### src/rtl/q_sys_copy_pkg.sv
// Shared types and constants for the q_sys on-chip RAM copy master.
// Imported by the copy master top.
package q_sys_copy_pkg;

  localparam int DEF_ADDR_W = 9;
  localparam int DEF_DATA_W = 32;

  typedef enum logic [2:0] {
    IDLE,
    RD,
    RWAIT,
    WR,
    DONE
  } state_t;

  localparam logic [1:0] STAT_OK     = 2'b00;
  localparam logic [1:0] STAT_ABORT  = 2'b01;
  localparam logic [1:0] STAT_LENERR = 2'b10;

endpackage

### src/rtl/q_sys_ram_copy_master.sv
// Avalon-MM master copying N words within the q_sys on-chip RAM,
// one read then one write per word, with a running checksum.
module q_sys_ram_copy_master
  import q_sys_copy_pkg::*;
#(
  parameter int ADDR_W       = DEF_ADDR_W,
  parameter int DATA_W       = DEF_DATA_W,
  parameter int READ_LATENCY = 1
) (
  input  logic                clk,
  input  logic                reset,
  input  logic                start,
  input  logic [ADDR_W-1:0]   src_addr,
  input  logic [ADDR_W-1:0]   dst_addr,
  input  logic [ADDR_W:0]     len,
  input  logic                abort,
  output logic                busy,
  output logic                done,
  output logic [1:0]          status,
  output logic [DATA_W-1:0]   checksum,
  output logic [ADDR_W-1:0]   avm_address,
  output logic [DATA_W/8-1:0] avm_byteenable,
  output logic                avm_chipselect,
  output logic                avm_write,
  output logic [DATA_W-1:0]   avm_writedata,
  output logic                avm_clken,
  input  logic [DATA_W-1:0]   avm_readdata,
  input  logic                avm_waitrequest
);

  localparam int LAT_W = 3;

  state_t              r_state, w_next;
  logic [ADDR_W-1:0]   r_src, w_src_nxt;
  logic [ADDR_W-1:0]   r_dst, w_dst_nxt;
  logic [ADDR_W:0]     r_rem, w_rem_nxt;
  logic [LAT_W-1:0]    r_lat, w_lat_nxt;
  logic [DATA_W-1:0]   r_data, w_data_nxt;
  logic [DATA_W-1:0]   r_sum, w_sum_nxt;
  logic [1:0]          r_status, w_stat_nxt;
  logic                r_cs, r_wr, r_busy, r_done;
  logic [ADDR_W-1:0]   r_addr;
  logic [DATA_W-1:0]   r_wdata;
  logic                w_len_err;

  assign w_len_err = len[ADDR_W] && (|len[ADDR_W-1:0]);

  always_comb begin
    w_next     = r_state;
    w_src_nxt  = r_src;
    w_dst_nxt  = r_dst;
    w_rem_nxt  = r_rem;
    w_lat_nxt  = r_lat;
    w_data_nxt = r_data;
    w_sum_nxt  = r_sum;
    w_stat_nxt = r_status;
    unique case (r_state)
      IDLE: begin
        if (start) begin
          w_src_nxt  = src_addr;
          w_dst_nxt  = dst_addr;
          w_rem_nxt  = len;
          w_sum_nxt  = '0;
          w_stat_nxt = STAT_OK;
          if (len == '0) begin
            w_next = DONE;
          end else if (w_len_err) begin
            w_next     = DONE;
            w_stat_nxt = STAT_LENERR;
          end else begin
            w_next = RD;
          end
        end
      end
      RD: begin
        if (!avm_waitrequest) begin
          if (abort) begin
            w_next     = DONE;
            w_stat_nxt = STAT_ABORT;
          end else begin
            w_lat_nxt = LAT_W'(READ_LATENCY);
            w_next    = RWAIT;
          end
        end
      end
      RWAIT: begin
        // an abort here drops the pending read result unseen
        if (abort) begin
          w_next     = DONE;
          w_stat_nxt = STAT_ABORT;
        end else if (r_lat == LAT_W'(1)) begin
          w_data_nxt = avm_readdata;
          w_sum_nxt  = r_sum + avm_readdata;
          w_next     = WR;
        end else begin
          w_lat_nxt = r_lat - LAT_W'(1);
        end
      end
      WR: begin
        if (!avm_waitrequest) begin
          w_rem_nxt = r_rem - 1'b1;
          w_src_nxt = r_src + 1'b1;
          w_dst_nxt = r_dst + 1'b1;
          if (abort) begin
            w_next     = DONE;
            w_stat_nxt = STAT_ABORT;
          end else if (r_rem == (ADDR_W+1)'(1)) begin
            w_next = DONE;
          end else begin
            w_next = RD;
          end
        end
      end
      DONE: w_next = IDLE;
      default: w_next = IDLE;
    endcase
  end

  // bus outputs are registered from the next state, so they line up
  // with the state they belong to without any input-to-output path
  always_ff @(posedge clk) begin
    if (reset) begin
      r_state  <= IDLE;
      r_src    <= '0;
      r_dst    <= '0;
      r_rem    <= '0;
      r_lat    <= '0;
      r_data   <= '0;
      r_sum    <= '0;
      r_status <= STAT_OK;
      r_cs     <= 1'b0;
      r_wr     <= 1'b0;
      r_addr   <= '0;
      r_wdata  <= '0;
      r_busy   <= 1'b0;
      r_done   <= 1'b0;
    end else begin
      r_state  <= w_next;
      r_src    <= w_src_nxt;
      r_dst    <= w_dst_nxt;
      r_rem    <= w_rem_nxt;
      r_lat    <= w_lat_nxt;
      r_data   <= w_data_nxt;
      r_sum    <= w_sum_nxt;
      r_status <= w_stat_nxt;
      r_cs     <= (w_next == RD) || (w_next == WR);
      r_wr     <= (w_next == WR);
      r_addr   <= (w_next == WR) ? w_dst_nxt :
                  (w_next == RD) ? w_src_nxt : '0;
      r_wdata  <= (w_next == WR) ? w_data_nxt : '0;
      r_busy   <= (w_next == RD) || (w_next == RWAIT) ||
                  (w_next == WR);
      r_done   <= (w_next == DONE);
    end
  end

  assign busy           = r_busy;
  assign done           = r_done;
  assign status         = r_status;
  assign checksum       = r_sum;
  assign avm_address    = r_addr;
  assign avm_byteenable = {(DATA_W/8){r_cs}};
  assign avm_chipselect = r_cs;
  assign avm_write      = r_wr;
  assign avm_writedata  = r_wdata;
  assign avm_clken      = 1'b1;

endmodule

### config.mk
export PLATFORM = asap7
export DESIGN_NAME = q_sys_ram_copy_master
export DESIGN_NICKNAME = d
export VERILOG_FILES = /design/src/rtl/q_sys_copy_pkg.sv /design/src/rtl/q_sys_ram_copy_master.sv
export SDC_FILE = /design/constraint.sdc
export NUM_CORES = 1
export LEC_CHECK = 0
export ABC_AREA = 1
export BUFFER_PORTS_ARGS = -buffer_cell BUFx4_ASAP7_75t_R
export CORE_ASPECT_RATIO = 0.6
export CORE_MARGIN = 1
export CORE_UTILIZATION = 31
export CORNER = TC
export CTS_BUF_LIST = BUFx16f_ASAP7_75t_R
export DETAILED_ROUTE_END_ITERATION = 10
export GPL_TIMING_DRIVEN = 0
export SLEW_MARGIN = 20
export SYNTH_ARGS = -nofsm -noshare
export SYNTH_HDL_FRONTEND = slang
export SYNTH_SLANG_ARGS = --single-unit
### constraint.sdc
# times in ps, capacitances in fF
create_clock -name clk -period 305 [get_ports clk]
set_input_delay 30.5 -clock clk [delete_from_list [all_inputs] [get_ports clk]]
set_output_delay 30.5 -clock clk [all_outputs]
set_load 0.5 [all_outputs]
### asap7_excerpts/config.mk
# From asap7/config.mk (excerpt)
# The design's config.mk overrides what is set with ?=.
export DONT_USE_CELLS          = *x1p*_ASAP7* *xp*_ASAP7*
export DONT_USE_CELLS          += SDF* ICG*
export IO_PLACER_H             ?= M4
export IO_PLACER_V             ?= M5
export MIN_ROUTING_LAYER       ?= M2
export MIN_CLK_ROUTING_LAYER   ?= M4
export MAX_ROUTING_LAYER       ?= M7
### asap7_excerpts/tech.lef
# From asap7/lef/asap7_tech_1x_201209.lef (excerpt)
LAYER M2
  TYPE ROUTING ;
  DIRECTION HORIZONTAL ;
  WIDTH 0.018 ;
  PITCH 0.045 0.036 ;
END M2
LAYER M3
  TYPE ROUTING ;
  DIRECTION VERTICAL ;
  PITCH 0.036 ;
  WIDTH 0.018 ;
END M3
LAYER M4
  TYPE ROUTING ;
  DIRECTION HORIZONTAL ;
  PITCH 0.048 ;
  WIDTH 0.024 ;
END M4
LAYER M5
  TYPE ROUTING ;
  DIRECTION VERTICAL ;
  PITCH 0.048 ;
  WIDTH 0.024 ;
END M5
LAYER M6
  TYPE ROUTING ;
  DIRECTION HORIZONTAL ;
  PITCH 0.064 ;
  WIDTH 0.032 ;
END M6
LAYER M7
  TYPE ROUTING ;
  DIRECTION VERTICAL ;
  PITCH 0.064 ;
  WIDTH 0.032 ;
  TYPE ROUTING ;
  DIRECTION VERTICAL ;
END M7
# From asap7/lef/asap7sc7p5t_28_R_1x_220121a.lef (excerpt)
SITE asap7sc7p5t
  CLASS CORE ;
  SIZE 0.054 BY 0.270 ;
END asap7sc7p5t
### asap7_excerpts/setRC.tcl
# From asap7/setRC.tcl (excerpt)
# kohm/um and fF/um, for estimates until the routed wires are extracted.
set_layer_rc -layer M2 -resistance 4.62311E-02 -capacitance 1.84542E-01
set_layer_rc -layer M3 -resistance 3.63251E-02 -capacitance 1.53955E-01
set_layer_rc -layer M4 -resistance 2.03083E-02 -capacitance 1.89434E-01
set_layer_rc -layer M5 -resistance 1.93005E-02 -capacitance 1.71593E-01
set_layer_rc -layer M6 -resistance 1.18619E-02 -capacitance 1.76146E-01
set_layer_rc -layer M7 -resistance 1.25311E-02 -capacitance 1.47030E-01
set_wire_rc -signal -resistance 3.23151E-02 -capacitance 1.73323E-01
set_wire_rc -clock -resistance 5.13971E-02 -capacitance 1.44549E-01
### asap7_excerpts/cells.lib
/* Parts of the Liberty data used for synthesis and timing (excerpt, values as in the source).
   Cells: for some kinds of gate, the type with the most instances after synthesis of run 1. Some
   cells of the worst setup path after synthesis of run 1 are included. Some of that path's arcs
   have their delay table, in full. All files have the units and conditions of the first. Everything
   else is left out. */
/* asap7/lib/NLDM/asap7sc7p5t_AO_RVT_TT_nldm_211120.lib.gz */
library (asap7sc7p5t_AO_RVT_TT_nldm_211120) {
  delay_model : table_lookup;
  capacitive_load_unit (1,ff);
  leakage_power_unit : "1pW";
  time_unit : "1ps";
  voltage_unit : "1V";
  input_threshold_pct_fall : 50;
  input_threshold_pct_rise : 50;
  nom_temperature : 25;
  nom_voltage : 0.7;
  output_threshold_pct_fall : 50;
  output_threshold_pct_rise : 50;
  slew_lower_threshold_pct_fall : 10;
  slew_lower_threshold_pct_rise : 10;
  slew_upper_threshold_pct_fall : 90;
  slew_upper_threshold_pct_rise : 90;
  operating_conditions (PVT_0P7V_25C) {
    process : 1;
    temperature : 25;
    voltage : 0.7;
  }
  lu_table_template (delay_template_7x7_x1) {
    variable_1 : input_net_transition;
    variable_2 : total_output_net_capacitance;
  }
  cell (AOI21x1_ASAP7_75t_R) {
    area : 0.11664;
    leakage_power () {
      value : 126.959;
    }
    pin (Y) {
      direction : output;
      function : "(!A1 * !B) + (!A2 * !B)";
      timing () {
        related_pin : "A2";
        timing_sense : negative_unate;
        timing_type : combinational;
        cell_fall (delay_template_7x7_x1) {
          index_1 ("5, 10, 20, 40, 80, 160, 320");
          index_2 ("0.36, 0.72, 1.44, 2.88, 5.76, 11.52, 23.04");
          values ( \
            "6.73673, 7.811, 9.91174, 14.0489, 22.2616, 38.611, 71.2848", \
            "7.90629, 9.02455, 11.1392, 15.2868, 23.5011, 39.8788, 72.515", \
            "9.68339, 10.9649, 13.3614, 17.7008, 25.9404, 42.3269, 74.9015", \
            "12.2613, 13.8808, 16.7794, 21.8327, 30.7354, 47.1422, 79.8268", \
            "15.6422, 17.7701, 21.5903, 27.9274, 38.5339, 56.5924, 89.5696", \
            "19.6547, 22.5813, 27.8031, 36.315, 50.07, 71.9554, 108.557", \
            "24.397, 28.3656, 35.4219, 46.8271, 65.4933, 93.9671, 138.275" \
          );
        }
      }
    }
    pin (A1) {
      direction : input;
      capacitance : 1.11252;
      rise_capacitance : 1.09883;
      fall_capacitance : 1.11252;
    }
    pin (A2) {
      direction : input;
      capacitance : 0.963289;
      rise_capacitance : 0.963289;
      fall_capacitance : 0.962465;
    }
    pin (B) {
      direction : input;
      capacitance : 1.13437;
      rise_capacitance : 1.13437;
      fall_capacitance : 1.1324;
    }
  }
}
/* asap7/lib/NLDM/asap7sc7p5t_INVBUF_RVT_TT_nldm_220122.lib.gz */
library (asap7sc7p5t_INVBUF_RVT_TT_nldm_211120) {
  cell (INVx1_ASAP7_75t_R) {
    area : 0.04374;
    leakage_power () {
      value : 51.1588;
    }
    pin (Y) {
      direction : output;
      function : "!A";
    }
    pin (A) {
      direction : input;
      capacitance : 0.619928;
      rise_capacitance : 0.619928;
      fall_capacitance : 0.619647;
    }
  }
}
/* asap7/lib/NLDM/asap7sc7p5t_SEQ_RVT_TT_nldm_220123.lib */
library (asap7sc7p5t_SEQ_RVT_TT_nldm_220123) {
  lu_table_template (delay_template_7x7) {
    variable_1 : input_net_transition;
    variable_2 : total_output_net_capacitance;
  }
  cell (DFFHQNx1_ASAP7_75t_R) {
    area : 0.2916;
    leakage_power () {
      value : 229.737;
    }
    pin (QN) {
      direction : output;
      function : "IQN";
      timing () {
        related_pin : "CLK";
        timing_sense : non_unate;
        timing_type : rising_edge;
        cell_rise (delay_template_7x7) {
          index_1 ("5, 10, 20, 40, 80, 160, 320");
          index_2 ("0.72, 1.44, 2.88, 5.76, 11.52, 23.04, 46.08");
          values ( \
            "46.8856, 51.7585, 59.6949, 73.0025, 96.6372, 142.289, 233.065", \
            "48.6113, 53.4897, 61.4278, 74.7336, 98.3684, 144.016, 234.801", \
            "51.8696, 56.7494, 64.6866, 77.9935, 101.628, 147.28, 238.056", \
            "57.2704, 62.1524, 70.0953, 83.3979, 107.046, 152.682, 243.462", \
            "64.7174, 69.5804, 77.5282, 90.8352, 114.478, 160.117, 250.894", \
            "74.8327, 79.7006, 87.6505, 100.964, 124.6, 170.263, 261.046", \
            "88.0252, 92.9301, 100.866, 114.184, 137.832, 183.475, 274.383" \
          );
        }
      }
    }
    pin (CLK) {
      direction : input;
      capacitance : 0.474736;
      rise_capacitance : 0.474467;
      fall_capacitance : 0.474736;
    }
    pin (D) {
      direction : input;
      capacitance : 0.558822;
      rise_capacitance : 0.558822;
      fall_capacitance : 0.555706;
    }
    ff (IQN,IQNN) {
      clocked_on : "CLK";
      next_state : "!D";
    }
  }
}
/* asap7/lib/NLDM/asap7sc7p5t_SIMPLE_RVT_TT_nldm_211120.lib.gz */
library (asap7sc7p5t_SIMPLE_RVT_TT_nldm_211120) {
  lu_table_template (delay_template_7x7_x1) {
    variable_1 : input_net_transition;
    variable_2 : total_output_net_capacitance;
  }
  cell (NAND2x1_ASAP7_75t_R) {
    area : 0.08748;
    leakage_power () {
      value : 91.2355;
    }
    pin (Y) {
      direction : output;
      function : "(!A) + (!B)";
      timing () {
        related_pin : "B";
        timing_sense : negative_unate;
        timing_type : combinational;
        cell_fall (delay_template_7x7_x1) {
          index_1 ("5, 10, 20, 40, 80, 160, 320");
          index_2 ("0.72, 1.44, 2.88, 5.76, 11.52, 23.04, 46.08");
          values ( \
            "6.5223, 8.65977, 12.8212, 21.0656, 37.5115, 70.413, 136.198", \
            "8.14373, 10.2745, 14.4145, 22.6994, 39.1016, 72.107, 137.834", \
            "10.2158, 13.1088, 17.7457, 25.9856, 42.3784, 75.3163, 141.036", \
            "12.9037, 16.8992, 23.1671, 32.7547, 49.335, 82.1571, 147.899", \
            "15.9811, 21.3879, 30.0204, 43.0511, 62.8081, 95.4389, 161.352", \
            "19.2702, 26.6206, 38.4652, 56.308, 82.4591, 122.475, 188.335", \
            "21.6028, 31.7518, 47.6553, 72.2157, 108.6, 161.703, 241.635" \
          );
        }
      }
    }
    pin (A) {
      direction : input;
      capacitance : 0.990183;
      rise_capacitance : 0.990183;
      fall_capacitance : 0.953971;
    }
    pin (B) {
      direction : input;
      capacitance : 0.990331;
      rise_capacitance : 0.988843;
      fall_capacitance : 0.990331;
    }
  }
  cell (NOR2x1_ASAP7_75t_R) {
    area : 0.08748;
    leakage_power () {
      value : 82.0628;
    }
    pin (Y) {
      direction : output;
      function : "(!A * !B)";
    }
    pin (A) {
      direction : input;
      capacitance : 1.00136;
      rise_capacitance : 0.963743;
      fall_capacitance : 1.00136;
    }
    pin (B) {
      direction : input;
      capacitance : 1.01718;
      rise_capacitance : 1.01718;
      fall_capacitance : 1.01471;
    }
  }
}
After elaboration in Yosys (flattened, before gate mapping)
Cells that the tools add are included.
{"block": "word_totals", "register_bits": 145, "input_bits": 65, "out_inout_bits": 84, "word_cells": 94}
{"block": "classes", "n_addsub": 5, "eq_ne": 17, "muxes": 40, "bitwise": 1, "reduce_logical": 17}
{"op": "$mux W32", "count": 6}
{"op": "$pmux W32 S2", "count": 1}
{"op": "$mux W9", "count": 6}
{"op": "$mux W3", "count": 14}
{"op": "$pmux W9 S2", "count": 2}
{"op": "$add A32 B32 Y32", "count": 1}
{"op": "$mux W10", "count": 2}
{"op": "$pmux W10 S2", "count": 1}
{"op": "$add A9 B1 Y9 const B", "count": 2}
{"op": "$ne A2 B2 Y1 const B", "count": 8}
{"op": "$eq A3 B2 Y1 const B", "count": 4}
{"op": "$pmux W3 S4", "count": 1}
{"op": "$eq A10 B1 Y1 const B", "count": 1}
{"op": "$logic_not A10 Y1", "count": 1}
{"op": "$mux W2", "count": 5}
{"op": "$sub A10 B1 Y10 const B", "count": 1}
{"op": "$eq A3 B1 Y1 const B", "count": 3}
{"op": "$reduce_or A9 Y1", "count": 1}
{"op": "$pmux W2 S3", "count": 1}
{"op": "$pmux W3 S2", "count": 1}
{"op": "$reduce_and A3 Y1", "count": 2}
{"op": "$reduce_bool A2 Y1", "count": 3}
{"op": "$reduce_and A5 Y1", "count": 1}
{"op": "$reduce_and A4 Y1", "count": 1}
{"op": "8 further kinds", "count": 11}

Logic depth before layout (Yosys ltp)
Gate-level depths: netlist of run 1.
{"block": "logic_depth", "word_depth": 9, "ltp_mapped": 12}

Least setup slack after synthesis of run 1
Ideal clock, no wire load.
{"block": "synth_timing", "kind": "reg-to-reg", "startpoint": "register r_sum[1], in the netlist checksum[1]", "endpoint": "register r_sum[24], in the netlist checksum[24]", "setup_ps": 21.5, "t_arrival_ps": 315.9, "required_ps": 283.5, "setup_slack_ps": -32.4, "stages_incl_launch_ff": 12, "path_buffers": 0, "cell_sequence": "DFFHQNx1 INVx1 FAx1 INVx1 NAND2x1 AOI21x1 AO21x1 NAND2x1 NAND2x1 AOI21x1 NAND2x1 AOI21x1"}
{"block": "synth_via", "elab_chain_len": 4}
{"element": "start, declared", "line_no": "q_sys_ram_copy_master.sv:39", "source": "logic [DATA_W-1:0] r_sum, w_sum_nxt;"}
{"element": "start signal, assigned", "line_no": "q_sys_ram_copy_master.sv:144", "source": "r_sum <= w_sum_nxt;"}
{"element": "$add A32 B32 Y32", "line_no": "q_sys_ram_copy_master.sv:93", "source": "w_sum_nxt = r_sum + avm_readdata;"}
{"element": "$mux W32", "line_no": "q_sys_ram_copy_master.sv:91", "source": "end else if (r_lat == LAT_W'(1)) begin"}
{"element": "$mux W32", "line_no": "q_sys_ram_copy_master.sv:88", "source": "if (abort) begin"}
{"element": "$pmux W32 S2", "line_no": "q_sys_ram_copy_master.sv:57", "source": "unique case (r_state)"}
Every way passes these cells. The select of a mux whose other input is x is not followed.
A chain may end at the register's enable or synchronous reset.

Worst setup path in the final report of run 1
{"block": "layout_timing", "startpoint": "register r_sum[0], in the netlist checksum[0]", "endpoint": "register r_sum[28], in the netlist checksum[28]"}
Same word-level chain as after synthesis.

Use of the excerpt's cells after synthesis of run 1
{"cell": "NAND2x1", "count": 188, "total_area_um2": 16.446}
{"cell": "INVx1", "count": 170, "total_area_um2": 7.436}
{"cell": "DFFHQNx1", "count": 143, "total_area_um2": 41.699}
{"cell": "NOR2x1", "count": 143, "total_area_um2": 12.510}
{"cell": "AOI21x1", "count": 136, "total_area_um2": 15.863}
{"cell": "other types (35)", "count": 460, "total_area_um2": 50.432}
{"cell": "all cells", "count": 1240, "total_area_um2": 144.386}

Cell delays on the worst setup path before layout of run 1
Ideal clock, no wire load.
{"block": "synth_launch", "kind": "reg-to-reg", "launch_clock_arrival_ps": 0.0}
{"cell": "DFFHQNx1", "arc": "CLK to QN", "edges": "rise to rise", "input_transition_ps": 0.0, "load_cap_fF": 2.82, "cell_delay_ps": 57.6, "out_arrival_ps": 57.6}
{"cell": "INVx1", "arc": "A to Y", "edges": "rise to fall", "input_transition_ps": 36.6, "load_cap_fF": 4.88, "cell_delay_ps": 30.7, "out_arrival_ps": 88.3}
{"cell": "FAx1", "arc": "A to CON", "edges": "fall to rise", "input_transition_ps": 38.8, "load_cap_fF": 2.14, "cell_delay_ps": 40.3, "out_arrival_ps": 128.6}
{"cell": "INVx1", "arc": "A to Y", "edges": "rise to fall", "input_transition_ps": 59.1, "load_cap_fF": 3.25, "cell_delay_ps": 30.3, "out_arrival_ps": 158.9}
{"cell": "NAND2x1", "arc": "A to Y", "edges": "fall to rise", "input_transition_ps": 34.6, "load_cap_fF": 1.95, "cell_delay_ps": 25.9, "out_arrival_ps": 184.8}
{"cell": "AOI21x1", "arc": "A2 to Y", "edges": "rise to fall", "input_transition_ps": 29.0, "load_cap_fF": 3.36, "cell_delay_ps": 21.0, "out_arrival_ps": 205.8}
{"cell": "AO21x1", "arc": "A1 to Y", "edges": "fall to fall", "input_transition_ps": 28.3, "load_cap_fF": 3.44, "cell_delay_ps": 37.0, "out_arrival_ps": 242.7}
{"cell": "NAND2x1", "arc": "A to Y", "edges": "fall to rise", "input_transition_ps": 27.5, "load_cap_fF": 2.20, "cell_delay_ps": 24.5, "out_arrival_ps": 267.2}
{"cell": "NAND2x1", "arc": "A to Y", "edges": "rise to fall", "input_transition_ps": 29.3, "load_cap_fF": 0.96, "cell_delay_ps": 12.8, "out_arrival_ps": 280.0}
{"cell": "AOI21x1", "arc": "A2 to Y", "edges": "fall to rise", "input_transition_ps": 14.2, "load_cap_fF": 0.99, "cell_delay_ps": 13.8, "out_arrival_ps": 293.8}
{"cell": "NAND2x1", "arc": "B to Y", "edges": "rise to fall", "input_transition_ps": 17.6, "load_cap_fF": 0.96, "cell_delay_ps": 10.6, "out_arrival_ps": 304.4}
{"cell": "AOI21x1", "arc": "A2 to Y", "edges": "fall to rise", "input_transition_ps": 12.1, "load_cap_fF": 0.56, "cell_delay_ps": 11.5, "out_arrival_ps": 315.9}
{"block": "synth_capture", "t_arrival_ps": 315.9, "required_ps": 283.5, "setup_slack_ps": -32.4}

==> results of run 1 <==
==> power by group <==
group,total (mW),internal [mW],switching [mW]
Sequential,0.585,0.576,0.00924
Combinational,0.241,0.103,0.138
Clock,0.784,0.505,0.280
Total,1.61,1.18,0.427
==> worst reg2reg max path, stage by stage (launching register included) <==
cell	delay [ps]
DFFHQNx1	55
NOR2x1	24
FAx1	33
INVx1	22
NAND2x1	23
AOI21x1	22
NAND3x1	32
BUFx3	28
AOI21x1	16
NOR2x1	18
AOI21x1	11
NAND2x1	13
AOI21x1	10
==> placed cells by master (no fill, tap or decap), drive strengths merged, types with 16 or more instances in the layout <==
master    n
BUF     306
AOI21   136
INV     203
AND2     52
DFFHQN  143
OAI21    69
NOR2    154
AND3     16
XOR2     30
NAND2   198
AO21     53
OA21     61
==> synthesized netlist by cell type, types with 15 or more instances <==
| cell | instances |
|---|---|
| DFFHQNx1 | 143 |
| BUFx2 | 23 |
| INVx2 | 19 |
| AND3x1 | 15 |
| NOR2x1 | 143 |
| OA21x2 | 61 |
| NAND2x1 | 188 |
| INVx1 | 170 |
| XNOR2x2 | 15 |
| AOI21x1 | 136 |
| XOR2x2 | 30 |
| AO21x1 | 53 |
| OAI21x1 | 69 |
| AND2x2 | 49 |
==> metal layers <==
layer | up-vias | wire length (um) | track usage, %
M7 | - | 0 | 0
M6 | 0 | 0 | 0
M5 | 0 | 134 | 2.15
M4 | 128 | 407 | 3.09
M3 | 692 | 1570 | 13.7
M2 | 6184 | 1780 | 22.4
M1 | 4460 | - | -
==> stage by stage <==
step           hold WS (ps)  power, mW  area, um^2  TNS (ps)
5_1_grt                2.29       1.65         183      -288
3_5_place_dp           50.5      0.816         164     -1819
2_1_floorplan          36.5      0.754         144     -50.5
6_report               2.89       1.61         183     -42.5
3_3_place_gp           50.4      0.815         164     -1730
4_1_cts               0.118       1.61         177     -16.7
==> area by class of cell <==
type	instances	area [um^2]	share of cell area [%]
multi-input combinational	859	91.8	50.1
sequential	143	41.7	22.7
timing repair buffer	240	23.4	12.7
inverter	194	9.30	5.07
clock buffer	22	7.06	3.85
buffer	44	4.90	2.67
tap	153	4.46	2.43
clock inverter	10	0.787	0.429
tie	1	0.0437	0.0238
==> logic make-up (layout without fill, tap and decap cells) <==
logic type	after synthesis	after routing
AO/OA/AOI/OAI	349	349
buffers and inverters	238	510
other	1	1
AND/OR/NAND/NOR	463	464
adder cells (fa/ha/maj)	1	1
flip-flops	143	143
XOR/XNOR	45	45
==> worst paths after layout <==
| kind | from | end | slack, ps | cells after the start |
|---|---|---|---|---|
| setup reg to reg | checksum[0] | checksum[28] | -15 | 12 |
| hold / removal | src_addr[7] | r_src[7] | 3 | 3 |
| hold reg to reg | r_data[10] | r_data[10] | 51 | 1 |
| setup / recovery | checksum[0] | checksum[28] | -15 | 12 |
==> sequential cells by signal, summed over array words and instances, names as in the netlist, 2 cells and up <==
register and cells:
checksum 32, r_state 3, r_src 9, r_rem 10
r_dst 9, status 2, r_lat 3, avm_address 9
r_data 32, avm_writedata 32
==> what timing repair did <==
action,4_1_cts,5_1_grt
endpoints found under the setup margin,84,76
gates resized for setup,26,38
pin swaps,33,91
gates cloned,2,0
hold buffers,7,0
setup buffers,41,47
hold endpoints to repair,7,0
==> reports/metrics.yaml, run 1 <==
max_freq_mhz: 3120
crit_fanout: 3
grt_pass1_wl_mm: 5.69
synth_compound_area_share_pct: 26.8
grt_pass1_vias: 10086
die_h_um: 18.7
end_kind: "flop"
rsz0062_at_grt: "yes"
worstMarginPinSlew_ps: 85.3
synthXorXnorAreaFrac_pct: 5.00
ir_worst_vdd_v: 0.00617
p_per_area_nw_per_um2: 8780
netlist.area_leader.share_pct: 28.9
synth_seq_area_share_pct: 28.9
syn_inst: 1240
via_per_inst: 6.88
syn_nets: 1306
synth_adder_area_share_pct: 0.141
critPathMaxStageDelay_ps: 55
drtAntennaViolNets: 0
fill_cells: 2241
gp_congestion: 0.607
synthSimpleGateAreaFrac_pct: 30.0
cts_buffer_depth: 2
wl_per_cell_um: 2.34
drt_iter0_drc: 140
grt_max_degree: 17
cts_root_buf: "BUFx16f"
dpl.hpwl_mm: 3.12
placeableCoreArea_um2: 458
grt-ovfl-total: 0
die_w_um: 29.9
clk_latency_ps: 67
crit_buf_inv: 2
clk_pin_slew_ps: 13
hold_class: "input pin to flop"
num_rows: 61
synthArstFlopShare_pct: 0
postSynthAreaPerCell_um2: 0.116
portBuffers: 145
cp_slowest_cell: "DFFHQNx1"
final_cells: 1666
ys_ff_latch: 143
fin_crit_sh_pct: 105
max_cap_violations: 0
synth_comb_area_leader: "simple AND/OR/NAND/NOR gates"
numClockSinks: 143
cp_common_cell: "AOI21x1"
layout_setup_ws_ps: -15.2
cts_tree: "built"
numCtsBuffers: 17
drcViolationCount: 0
cp_cell_sequence: "NOR2x1, FAx1, INVx1, NAND2x1, AOI21x1, NAND3x1, BUFx3, AOI21x1, NOR2x1, AOI21x1, NAND2x1, AOI21x1"
critPathKind: "flop to flop"
yosysWarnings: 1
min_period_ps: 320
synthToLayoutAreaGrowth_pct: 27.0
die-area_um2: 559
ys_types: 40
max-slew-margin-rel_pct: 73.4
cp.required_ps: 356
synth_flop_cell: "DFFHQNx1"
first_pass_iters: 4
violations: "setup timing"
netlist_area_um2: 144
total_leakage_power_nw: 193
arrival_ps: 372
setup_violations: 10
vias: 11464
grt_util_all_layers_pct: 8.38
ioPinCount: 149
path_delay_family: "simple AND/OR/NAND/NOR gates"
fin_util_pct: 40.0
wirelength_mm: 3.89
final_layout_size_suffix_gt1_share_pct: 37.8
yosys-top-cells-area: "DFFHQNx1, NAND2x1, AOI21x1"
start_util_pct: 31.5
dp.cells: 1538
synth_top_cell_by_area: "DFFHQNx1"
status: "complete, but fails checks"
finalMaxSlewViolations: 0
place_ws_ps: -56.0
skew_ps: 12.6
htreeDepth: 4
layout.nets: 1566
diodes: 0
start_kind: "flop"
hold_viol: 0
Note: power is estimated with default switching activity, not from simulation.
==> run 2: changes to the inputs <==
==> constraint.sdc (replaced) <==
# times in ps, capacitances in fF
create_clock -name clk -period 305 [get_ports clk]
set_input_delay 30.5 -clock clk [delete_from_list [all_inputs] [get_ports clk]]
set_output_delay 30.5 -clock clk [all_outputs]
set_load 1 [all_outputs]
==> run 2 against run 1 <==
  * The flow still finishes with violations (setup timing)
  * Cell area down 1.3%
  * Worst setup slack better by 6.8 ps
  * Worst hold slack better by 4.2 ps
  * Total power down 4.5%
  * Via count shrank 1.5%
  * Clock skew shrank 2.1 ps
  * Core utilization decreased by 0.51 points
  * Sequential power about the same
  * First-iteration DRC count is 19% higher
  * Flip-flop and latch count unchanged
  * Clock-buffer cell count fell by 3
  * Cell count is 1.2% lower
  * Largest cell class unchanged
==> reports/metrics.yaml, run 2 (synthesized netlist as in run 1, its figures left out) <==
status: "complete, but fails checks"
violations: "setup timing"
layout.nets: 1546  # -1.3%
rsz0062_at_grt: "yes"
cts_root_buf: "BUFx16f"
seqCellArea_um2: 41.7  # unchanged
via_per_inst: 6.86  # -0.33%
skew_ps: 10.5  # -2.10 ps
critPathMaxStageDelay_ps: 57  # about the same
cts_tree: "built"
start_util_pct: 31.5  # unchanged
crit_fanout: 3  # unchanged
ir_worst_vdd_v: 0.00628  # +1.7%
arrival_ps: 358  # -14 ps
hold_viol: 0  # unchanged
synthToLayoutAreaGrowth_pct: 25.4
multi_input_area_um2: 91.6  # -0.21%
fin_util_pct: 39.5  # -0.51 points
cp.required_ps: 349  # -7 ps
wl_per_cell_um: 2.36  # +0.98%
dpl.hpwl_mm: 3.10  # -0.59%
placeableCoreArea_um2: 458  # unchanged
gp_congestion: 0.607  # about the same
max_freq_mhz: 3190  # +2.2%
layout_setup_ws_ps: -8.48  # +6.77 ps
total_leakage_power_nw: 188  # -2.4%
fin_crit_sh_pct: 103  # -2.2 points
cp_slowest_cell: "DFFHQNx1"
grt-busiest-layer: "M2"
htreeDepth: 4  # unchanged
drt_iter0_drc: 167  # +19%
grtUsagem3_pct: 13.3  # -0.40 points
wirelength_mm: 3.88  # -0.23%
final_cell_mix: "NAND2x1, INVx1, BUFx4"
grt_max_degree: 17  # unchanged
end_kind: "flop"
first_pass_iters: 4  # unchanged
fill_cells: 2282  # +1.8%
grt_pass1_wl_mm: 5.66  # -0.58%
cp_cell_sequence: "NOR2x1, FAx1, INVx1, NAND2x1, AOI21x1, AO21x2, NAND2x2, NAND2x1, AOI21x1, NAND2x1, AOI21x1"
die-area_um2: 559  # unchanged
min_period_ps: 313  # -6.77 ps
clk_pin_slew_ps: 12  # about the same
p_per_area_nw_per_um2: 8490  # -3.3%
vias: 11289  # -1.5%
m2_usage_pct: 22.5  # +0.17 points
num_rows: 61  # unchanged
setup_violations: 10  # unchanged
clk_latency_ps: 65  # -2 ps
layout_commonest_cell: "NAND2x1"
hold_class: "input pin to flop"
place_ws_ps: -56.6  # -0.625 ps
grt-ovfl-total: 0  # unchanged
final_cells: 1646  # -1.2%
portBuffers: 145  # unchanged
use_m4_pct: 2.78  # -0.31 points
max_cap_violations: 0  # unchanged
cts_buffer_depth: 2  # unchanged
start_kind: "flop"
finalMaxSlewViolations: 0  # unchanged
ioPinCount: 149  # unchanged
drcViolationCount: 0  # unchanged
numClockSinks: 143  # unchanged
grt_util_all_layers_pct: 8.33  # -0.053 points
dp.cells: 1538  # unchanged
drtAntennaViolNets: 0  # unchanged
die_h_um: 18.7  # unchanged
final_layout_size_suffix_gt1_share_pct: 36.6  # -1.2 points
critPathKind: "flop to flop"
worstMarginPinSlew_ps: 83.8  # -1.46 ps
grt_pass1_vias: 9983  # -1.0%
numCtsBuffers: 17  # unchanged
max-slew-margin-rel_pct: 73.8  # +0.46 points
die_w_um: 29.9  # unchanged
diodes: 0  # unchanged
-- run 2: changes by cell type in the layout (fill, tap and decap cells not counted), moves of 5 or more --
| cell | previous run | this run |
|---|---|---|
| AND2x2 | 47 | 42 |
| AND2x4 | 5 | 10 |
| BUFx3 | 90 | 61 |
| BUFx6f | 14 | 20 |
| INVx2 | 21 | 28 |
| NOR2x1 | 126 | 131 |
| NOR2x2 | 28 | 23 |
-- run 2: metrics by stage --
stage	hold slack, ps	area (um^2)	total power [mW]	TNS [ps]
after floorplan	36.5	144	0.755	-60.2
after global placement	50.3	164	0.816	-1695
after detailed placement	51.2	164	0.817	-1832
after CTS	2.62	176	1.53	-7.02
after global routing	4.55	181	1.58	-510
final	7.08	181	1.54	-30.3
-- run 2: critical path, delay by kind of cell (launching register included) --
kind            cells  cell delay [ps]
simple gates        5               92
fa+ha+maj           1               36
flops               1               57
buf+inv             1               23
compound gates      4               85
-- run 2: worst paths after layout --
check         startpoint      endpoint  slack (ps)  depth (start not counted)
max reg2reg  checksum[0]  checksum[24]          -8                         11
min reg2reg   r_data[10]    r_data[10]          51                          1
min          src_addr[4]      r_src[4]           7                          3
max          checksum[0]  checksum[24]          -8                         11
-- run 2: timing repair --
item	4_1_cts	5_1_grt
gates resized for setup	31	45
pin swaps	15	52
hold buffers	7	0
setup buffers	28	37
endpoints found under the hold margin	7	0
gates cloned	2	2
setup endpoints to repair	83	83
-- run 2: area by class of cell --
type / count / area share, %
Inverter: 194 / 5.14
Multi-Input combinational cell: 859 / 50.6
Tap cell: 153 / 2.46
Tie cell: 1 / 0.0242
Clock buffer: 19 / 3.36
Timing Repair Buffer: 220 / 12.0
Clock inverter: 13 / 0.459
Buffer: 44 / 2.95
Sequential cell: 143 / 23.0
-- run 2: metal layers --
layer | wire length, um | vias to the layer above
M1 | - | 4421
M2 | 1810 | 6113
M3 | 1510 | 629
M4 | 404 | 124
M5 | 157 | 2
M6 | 0 | 0
M7 | 0 | -
-- run 2: power by group --
group	total, mW	switching [mW]	internal (mW)
clock	0.705	0.268	0.436
sequential	0.586	0.00958	0.576
combinational	0.247	0.139	0.107
